===== config.mk =====
export PLATFORM = asap7
export DESIGN_NAME = memwb_pipe_reg
export DESIGN_NICKNAME = d
export VERILOG_FILES = /design/src/rtl/memwb_pipe_reg.sv
export SDC_FILE = /design/constraint.sdc
export NUM_CORES = 1
export LEC_CHECK = 0
export ABC_AREA = 1
export BUFFER_PORTS_ARGS = -buffer_cell BUFx3_ASAP7_75t_R
export CORE_MARGIN = 3
export CORE_UTILIZATION = 29
export CORNER = WC
export DETAILED_ROUTE_END_ITERATION = 8
export PLACE_DENSITY = 0.63
export SETUP_SLACK_MARGIN = 40.0
export SLEW_MARGIN = 20
export SYNTH_ARGS = -nofsm -noshare
export SYNTH_HDL_FRONTEND = slang
export SYNTH_SLANG_ARGS = --single-unit

===== constraint.sdc =====
# times in ps, capacitances in fF
create_clock -name clk -period 323 [get_ports clk]
set_input_delay 64.6 -clock clk [delete_from_list [all_inputs] [get_ports clk]]
set_output_delay 64.6 -clock clk [all_outputs]
set_load 2 [all_outputs]

===== src/rtl/memwb_pipe_reg.sv =====
// MEM/WB pipeline register for the 16-bit MIPS core: DEPTH stages with stall,
// flush, valid tracking, a sticky halt latch and the writeback data mux.
module memwb_pipe_reg #(
    parameter int DATA_W     = 16,
    parameter int REG_ADDR_W = 3,
    parameter int DEPTH      = 1
) (
    input  logic                  clk,
    input  logic                  rst,
    input  logic                  stall,
    input  logic                  flush,
    input  logic                  in_valid,
    input  logic                  memtoreg,
    input  logic                  reg_write,
    input  logic                  halt,
    input  logic [DATA_W-1:0]     read_data,
    input  logic [DATA_W-1:0]     alu_out,
    input  logic [REG_ADDR_W-1:0] instr_rd,
    output logic                  out_valid,
    output logic                  memtoreg_reg,
    output logic                  reg_write_reg,
    output logic                  halt_reg,
    output logic [DATA_W-1:0]     read_data_reg,
    output logic [DATA_W-1:0]     alu_out_reg,
    output logic [REG_ADDR_W-1:0] instr_rd_reg,
    output logic [DATA_W-1:0]     wb_data,
    output logic                  halted
);

    if ((DEPTH < 1) || (DEPTH > 4)) begin : g_depth_chk
        $error("memwb_pipe_reg: DEPTH must be in 1..4");
    end

    typedef struct packed {
        logic                  valid;
        logic                  memtoreg;
        logic                  reg_write;
        logic                  halt;
        logic [DATA_W-1:0]     read_data;
        logic [DATA_W-1:0]     alu_out;
        logic [REG_ADDR_W-1:0] rd;
    } stage_t;

    stage_t stage_q [0:DEPTH-1];
    stage_t stage_d [0:DEPTH-1];
    stage_t prev_s  [0:DEPTH-1];
    stage_t in_s;
    logic   halted_q, halted_d;
    logic   retire_halt, hold;

    // Control bits enter pre-qualified so a bubble can never write or halt.
    always_comb begin
        in_s           = '0;
        in_s.valid     = in_valid;
        in_s.memtoreg  = memtoreg & in_valid;
        in_s.reg_write = reg_write & in_valid;
        in_s.halt      = halt & in_valid;
        in_s.read_data = read_data;
        in_s.alu_out   = alu_out;
        in_s.rd        = instr_rd;
    end

    for (genvar k = 0; k < DEPTH; k++) begin : g_prev
        if (k == 0) begin : g_head
            assign prev_s[k] = in_s;
        end else begin : g_body
            assign prev_s[k] = stage_q[k-1];
        end
    end

    // A retiring HALT freezes the pipe on the very edge it is seen, so it stays visible.
    assign retire_halt = stage_q[DEPTH-1].valid & stage_q[DEPTH-1].halt;
    assign hold        = stall | halted_q | retire_halt;

    always_comb begin
        halted_d = halted_q | (retire_halt & ~flush);
        for (int k = 0; k < DEPTH; k++) begin
            stage_d[k] = stage_q[k];
            if (flush) begin
                stage_d[k].valid     = 1'b0;
                stage_d[k].memtoreg  = 1'b0;
                stage_d[k].reg_write = 1'b0;
                stage_d[k].halt      = 1'b0;
            end else if (!hold) begin
                stage_d[k] = prev_s[k];
            end
        end
    end

    always_ff @(posedge clk) begin
        if (rst) begin
            for (int k = 0; k < DEPTH; k++) stage_q[k] <= '0;
            halted_q <= 1'b0;
        end else begin
            for (int k = 0; k < DEPTH; k++) stage_q[k] <= stage_d[k];
            halted_q <= halted_d;
        end
    end

    assign out_valid     = stage_q[DEPTH-1].valid;
    assign memtoreg_reg  = stage_q[DEPTH-1].memtoreg;
    assign reg_write_reg = stage_q[DEPTH-1].reg_write & stage_q[DEPTH-1].valid;
    assign halt_reg      = stage_q[DEPTH-1].halt & stage_q[DEPTH-1].valid;
    assign read_data_reg = stage_q[DEPTH-1].read_data;
    assign alu_out_reg   = stage_q[DEPTH-1].alu_out;
    assign instr_rd_reg  = stage_q[DEPTH-1].rd;
    assign wb_data       = memtoreg_reg ? read_data_reg : alu_out_reg;
    assign halted        = halted_q;

endmodule


* Word-level counts from Yosys, hierarchy flattened
Memory sizes are Yosys's and may differ from the RTL's. Cells that the tools add are included.
Word-level totals: bits in writable memories 39, bits in registers 1, word-level logic and storage cells 22, output and inout port bits 56, input port bits 43, memories kept 1
Memory list:
- stage_q | words 1, bits a word 39, read ports 1, clocked after Yosys merged registers in 0, write ports 1, RTL line 44 | stage_t stage_q [0:DEPTH-1];
Cells by class: mux-type cells 9, reduce and logical (&&, ||, !) cells 1, bitwise gates (word level) 10
Operators with widths (count):
- 2-to-1 mux 39 bit | 2
- OR reduction 39 bit | 1
- 2-to-1 mux 35 bit | 1
- 2-to-1 mux 16 bit | 1
- bitwise AND 1 bit | 6
- 2-to-1 mux 1 bit | 4
- 2-to-1 mux 4 bit | 1
- bitwise OR 1 bit | 3
- inverter 1 bit | 1

* Longest topological paths before layout
Gate-level depths: netlist of run 1.
word-level depth 5, gate-level depth with buffers 7, mapped depth without buffers 5

* Worst setup path after synthesis of run 1
OpenSTA, ideal clock, no wires.
kind reg2reg, start mem stage_q[0][38] (netlist bit), end mem stage_q[0][14] (netlist bit), path buffers 1, data required time 293.1 ps, clock period less this slack 326.7 ps, cell stages (with the launch flop) 7, data arrival time 296.8 ps, setup slack -3.7 ps, setup time 29.9 ps, cells stage by stage DFFHQNx1 -> NOR2x2 -> INVx4 -> NAND2x2 -> BUFx12f -> OAI21x1 -> AOI21x1
RTL lines (RTL line):
- start: declaration | 44

* Worst setup path in the final report of run 1
start mem stage_q[0][37] (netlist bit), end out wb_data[4]
Between the ends: word-level cells in the longest chain between the ends 2
Ends and longest elaborated chain:
- memory (1 x 39 bit)
- 2-to-1 mux 16 bit | RTL line 107 | assign wb_data = memtoreg_reg ? read_data_reg : alu_out_reg;
- end: declaration | RTL line 26 | output logic [DATA_W-1:0] wb_data,
Every way passes these cells.

==> results of run 1 <==
## sequential cells by signal, indices dropped and copies added (netlist names)
signal and count:
halted 1, stage_q 39
## metrics by stage
| step | TNS (ps) | util (%) | hold WS [ps] | instance area, sq um |
|---|---|---|---|---|
| 2_1_floorplan | -102 | - | 78.9 | 37.8 |
| 3_3_place_gp | 0 | 36.3 | 94.1 | 45.6 |
| 3_5_place_dp | 0 | 36.3 | 95.0 | 45.6 |
| 4_1_cts | -1435 | 44.3 | 12.6 | 55.7 |
| 5_1_grt | -2299 | 46.5 | 11.3 | 58.4 |
| 6_report | -1575 | 46.5 | 14.3 | 58.4 |
## what timing repair did
action	in CTS	in global routing
gates cloned	10	1
setup buffers	36	13
resized for setup	101	27
setup endpoints to repair	95	95
pin swaps	19	11
## kinds of logic after synthesis
family | count (synthesis) | share of synthesized area (%)
buffers and inverters | 99 | 18.9
AO/OA/AOI/OAI | 94 | 27.7
AND/OR/NAND/NOR | 63 | 22.5
flip-flops | 40 | 31.0
## cell usage in the layout, fill, tap and decap left out
master / instances
BUFx2: 37
BUFx4: 5
INVx2: 30
DFFHQNx1: 39
NAND3x2: 15
OAI22x1: 1
DFFHQNx2: 1
OAI21x1: 35
NAND2x1: 1
BUFx12f: 11
BUFx4f: 1
BUFx3: 71
INVx3: 4
NOR2x2: 3
BUFx10: 2
BUFx6f: 55
INVx1: 7
INVx5: 1
NOR2x1: 18
NAND3x1: 23
AO21x1: 19
AOI21x1: 39
NAND2x2: 3
## layer usage
metal / vias up / share of wire, % / track usage (%)
M7: - / 0 / 0
M6: 0 / 0 / 0
M5: 0 / 8.1 / 2.28
M4: 55 / 15 / 3.77
M3: 151 / 43 / 7.85
M2: 1462 / 34 / 8.08
M1: 1154 / - / -
## report_power, final
| part | leakage [nW] | switching (mW) | internal [mW] |
|---|---|---|---|
| registers | 106 | 0.00321 | 0.121 |
| clock network | 18.6 | 0.0393 | 0.0465 |
| logic | 791 | 0.0457 | 0.0474 |
| total | 915 | 0.0883 | 0.215 |
## worst reg2reg max path, delay by kind of cell (launching register included)
| kind | cells | stage delay [ps] |
|---|---|---|
| DFF | 1 | 86 |
| and+or+nand+nor | 2 | 49 |
| AOI/OAI and AO/OA | 2 | 36 |
| buffers and inverters | 5 | 153 |
## worst paths after layout
check	to	slack, ps
setup / recovery	wb_data[4]	-59
hold / removal	stage_q[0][14]$_SDFFE_PP0P_	14
setup reg to reg	stage_q[0][2]$_SDFFE_PP0P_	-23
hold reg to reg	stage_q[0][4]$_SDFFE_PP0P_	97
## area by class of cell
class                      instances  area share [%]
clock buffer                       8            1.77
inverter                          42            4.19
sequential                        40            20.0
multi-input combinational        157            36.0
tap                               82            4.09
timing repair buffer             174            33.9
==> impl_metrics.csv, run 1 <==
group,metric,value,unit
timing,slew_headroom,60.1,%
logic_synthesis,syn_avg_cell_area,0.127,sq um
logic_synthesis,syn_inst,296,
setup_path,cp_num_buf_inv,2,
layout,drive_gt1_share,56.8,%
setup_path,critPathMaxStageDelay,96,ps
timing,slew_violations,0,
drt,wl,1120,microns
drt,route.vias.total,2822,
cts,numClockSinks,40,
pwr,peakVddDrop,0.00172,V
die,pin_count,99,
layout,antenna_cells,0,
drt,route.layer.m2.wl,377,microns
pwr,power,0.304,mW
setup_path,critPathTopFamily,"flip-flops",
drt,drtPass1Iterations,4,
setup_path,critPathLaunch,"stage_q[0][37]$_SDFFE_PP0N_",
layout,stdcell_count,503,
die,coreArea,126,sq um
place,place_congestion,0.517,
layout,multi_input_area,21.0,sq um
logic_synthesis,synth_warnings,1,
cts,cts_buffer_depth,2,
die,start_util,30.0,%
cts,hold_buffers,0,
layout,syn_to_final_growth,55.1,%
drt,initialDrtViolationCount,38,
cts,root_buffer,"BUFx4",
drt,drtAntennaViolNets,0,
timing,min_period_over_period,118,%
logic_synthesis,synth_most_common_cell,"BUFx2",
setup_path,cp_cell_sequence,"BUFx6f -> NOR2x1 -> AO21x1 -> BUFx3",
setup_path,reg2reg_from,"stage_q[0][38]$_SDFFE_PP0N_",
global_route,grt_overflow,0,
die,die_h,17.4,microns
setup_path,startpoint_type,"flip-flop",
logic_synthesis,synthDistinctLibCells,19,
cts,cts_tree,"built",
cts,cts_buffers,5,
pwr,leakagePower,915,nW
setup_path,worstPathMaxFanout,17,
drt,wire_per_inst,2.22,microns
global_route,grt_use_total,4.43,%
hold_path,holdCritStartpoint,"alu_out[11]",
hold_path,hold_class,"input port to flip-flop",
drt,wl_m4,167,microns
place,post-place-ws,16.5,ps
setup_path,crit_slowest_cell,"DFFHQNx2",
place,hpwl,847,microns
pwr,powerDensity,5210,mW/mm^2
timing,fmax,2.62,GHz
logic_synthesis,synth_top_cells_by_area,"DFFHQNx1 31%, NAND3x1 16%, AOI21x1 12%",
die,dieArea,303,sq um
drt,vias_per_cell,5.61,
timing,fin_crit,382,ps
cts,htree_levels,2,
logic_synthesis,ys_seq_area_share,31.0,%
setup_path,crit_cells,4,
timing,setup_viol_count_final,56,
logic_synthesis,syn_nets,339,
cts,clock_latency,82,ps
timing,rsz0062_at_grt,"true",
setup_path,critPathCaptureType,"primary output",
timing,clock_skew,4.95,ps
global_route,first_global_vias,2840,
flow_run,cap_violations,0,
cts,clk_pin_slew,38,ps
setup_path,path_class,"flip-flop to primary output",
logic_synthesis,synth_ff_type,"DFFHQNx1",
logic_synthesis,ys_seq_elements,40,
logic_synthesis,synth.cell_area,37.7,sq um
timing,tightest_slew,128,ps
timing,hold_viol,0,
status,outcome,"finished, violations left",
timing,setup_ws,-58.6,ps
logic_synthesis,synth_top_area_share,31.0,%
setup_path,rr_worst_depth,9,
place,numPortBuffers,98,
layout,nets,463,
hold_path,min_path_cells,3,
logic_synthesis,synthArstFlopShare,0,%
die,die_w,17.4,microns
place,placed_cells,435,
setup_path,worstPathRequired,258,ps
global_route,grt_max_degree,19,
layout,regArea,11.7,sq um
die,row_count,41,
setup_path,arrival,317,ps
drt,wl_m3,481,microns
logic_synthesis,yosys.area.top_type,"DFFHQNx1",
drt,drcViolationCount,0,
global_route,grt_pass1_wl,1650,microns
status,violations,"negative setup slack",
layout,n_fill_cell,615,
logic_synthesis,synth_commonest_cells,"48 x BUFx2, 40 x DFFHQNx1, 39 x AOI21x1, 38 x NAND3x1, 35 x OAI21x1",
Note: power is estimated with default switching activity, not from simulation.
==> inputs of run 2 (changes only) <==
Settings changed: SETUP_SLACK_MARGIN 40.0 to 50.0.
==> run 2 against run 1 <==
Effect of this change: the run still ends with negative setup slack unresolved; die area is the same; non-clock buffer count shrank 7; combinational power grew 2%; global-route usage grew 0.11 points; critical endpoint is now wb_data[13]; core utilization grew 0.66 points; count of clock-buffer cells in the layout shrank 1; sequential share of layout area shrank 0.28 points; critical path type unchanged; largest power group unchanged; first-iteration DRC count grew 18%.
==> impl_metrics.csv, run 2 (synthesis gave the netlist of run 1 again) <==
group,metric,value,unit
status,outcome,"finished, violations left",
status,violations,"negative setup slack",
global_route,grt_overflow,0,
layout,syn_to_final_growth,57.3,%
drt,route.layer.m2.wl,361,microns
timing,setup_viol_count_final,58,
drt,initialDrtViolationCount,45,
global_route,grt_max_degree,18,
die,die_w,17.4,microns
die,dieArea,303,sq um
pwr,power.share.clock,25.4,%
setup_path,arrival,321,ps
pwr,p_sw,0.0916,mW
cts,hold_buffers,0,
place,place_congestion,0.517,
layout,final_cell_mix,"70 x BUFx3, 51 x BUFx6f, 39 x AOI21x1, 39 x DFFHQNx1, 37 x BUFx2",
place,hpwl,864,microns
drt,wl_m3,508,microns
drt,drcViolationCount,0,
timing,min_period_over_period,119,%
die,start_util,30.0,%
drt,wl,1120,microns
cts,clock_latency,83,ps
drt,vias_per_cell,5.73,
setup_path,path_class,"flip-flop to primary output",
setup_path,rrSetupSlack,-23,ps
setup_path,critPathMaxStageDelay,103,ps
place,placed_cells,439,
setup_path,crit_slowest_cell,"DFFHQNx2",
global_route,grt_pass1_wl,1690,microns
place,numPortBuffers,98,
setup_path,worstPathMaxFanout,10,
pwr,p_int,0.203,mW
global_route,grt_use_total,4.54,%
die,die_h,17.4,microns
setup_path,rr_endpoint,"stage_q[0][24]$_SDFFE_PP0P_",
setup_path,cp_cell_sequence,"BUFx4f -> NOR2x1 -> AO21x1 -> BUFx3",
layout,drive_gt1_share,59.9,%
drt,wire_per_inst,2.25,microns
cts,cts_buffer_depth,2,
cts,root_buffer,"BUFx4",
global_route,first_global_vias,2917,
drt,wl_m4,151,microns
pwr,p_comb_share,32.4,%
timing,hold_viol,0,
layout,regArea,11.7,sq um
timing,fin_crit,386,ps
timing,rsz0062_at_grt,"true",
setup_path,critPathCaptureType,"primary output",
hold_path,hold_class,"input port to flip-flop",
pwr,leakagePower,889,nW
pwr,power,0.296,mW
timing,setup_ws,-62.6,ps
pwr,peakVddDrop,0.00184,V
layout,largest_reg_flops,39,
layout,multi_input_area,23.2,sq um
setup_path,worstPathRequired,258,ps
hold_path,holdCritStartpoint,"instr_rd[2]",
drt,drtPass1Iterations,4,
drt,route.vias.total,2844,
cts,cts_buffers,5,
die,coreArea,126,sq um
layout,nets,456,
timing,slew_violations,0,
setup_path,reg2reg_from,"stage_q[0][38]$_SDFFE_PP0N_",
die,pin_count,99,
flow_run,cap_violations,0,
cts,cts_tree,"built",
setup_path,rr_worst_depth,9,
cts,numClockSinks,40,
hold_path,min_path_cells,3,
pwr,powerDensity,4990,mW/mm^2
die,row_count,41,
hold_path,hold_end,"stage_q[0][2]$_SDFFE_PP0P_",
timing,slew_headroom,65.5,%
pwr,swShare,31.0,%
layout,layout_commonest_cell,"BUFx3",
drt,drtAntennaViolNets,0,
cts,clk_pin_slew,39,ps
place,post-place-ws,15.6,ps
layout,stdcell_count,496,
pwr,seqPwrFrac,42.2,%
layout,antenna_cells,0,
layout,largest-register,"stage_q",
timing,clock_skew,5.96,ps
timing,fmax,2.59,GHz
timing,tightest_slew,110,ps
setup_path,startpoint_type,"flip-flop",
cts,htree_levels,2,
layout,n_fill_cell,629,
==> run 2: cell types whose count changed in the layout (fill, tap and decap cells not counted) <==
cell / change
BUFx6f: -4
NAND2x1: +1
NAND3x1: -17
INVx2: +1
BUFx10: -1
BUFx3: -1
NAND2x2: -1
BUFx12f: -2
NAND3x2: +17
==> run 2: area by class of cell <==
cell class / instances / area share [%]
Clock buffer: 7 / 1.33
Multi-Input combinational cell: 157 / 39.2
Sequential cell: 40 / 19.7
Tap cell: 82 / 4.04
Clock inverter: 1 / 0.123
Timing Repair Buffer: 167 / 31.5
Inverter: 42 / 4.11
==> run 2: worst max path at each step <==
stage | depth (start not counted) | slack (ps) | startpoint | to
floorplan | 6 | -4 | stage_q[0][38]$_SDFFE_PP0N_ | stage_q[0][14]$_SDFFE_PP0P_
global placement | 6 | 17 | halted$_SDFF_PP0_ | stage_q[0][26]$_SDFFE_PP0P_
detailed placement | 6 | 16 | stage_q[0][35]$_SDFFE_PP0N_ | stage_q[0][0]$_SDFFE_PP0P_
CTS | 4 | -68 | stage_q[0][37]$_SDFFE_PP0N_ | wb_data[13]
global route | 4 | -78 | stage_q[0][37]$_SDFFE_PP0N_ | wb_data[1]
finish | 4 | -63 | stage_q[0][37]$_SDFFE_PP0N_ | wb_data[13]
==> run 2: routing by layer <==
layer	GRT usage, %	part of all wire [%]
M7	0	0
M6	0	0
M5	2.47	8.6
M4	3.51	14
M3	8.38	45
M2	8.11	32
==> run 2: through the flow <==
step                instance area, sq um  TNS, ps  utilization [%]  hold slack (ps)
floorplan                           38.0     -102                -             71.6
global placement                    46.0        0             36.6             93.1
detailed placement                  46.0        0             36.6             94.4
CTS                                 57.6    -1633             45.9             10.9
global route                        59.2    -2384             47.2             8.29
finish                              59.2    -1581             47.2             11.9
==> run 2: critical path, delay by kind of cell (launching register included) <==
family	cells	cell delay, ps
buffers and inverters	2	78
flip-flops	1	103
AND/OR/NAND/NOR	1	19
AO/OA/AOI/OAI	1	37
==> run 2: what timing repair did <==
item / 4_1_cts / 5_1_grt
setup buffers: 34 / 9
gates resized for setup: 109 / 11
pin swaps: 6 / 7
gates cloned: 6 / 0
setup endpoints to repair: 95 / 95
==> run 2: power by group through the flow <==
stage | combinational (mW) | clock (mW) | sequential, mW
floorplan | 0.0465 | 0 | 0.129
global placement | 0.0675 | 0 | 0.129
detailed placement | 0.0678 | 0 | 0.129
CTS | 0.0937 | 0.0764 | 0.125
global route | 0.101 | 0.0801 | 0.125
finish | 0.0959 | 0.0749 | 0.125
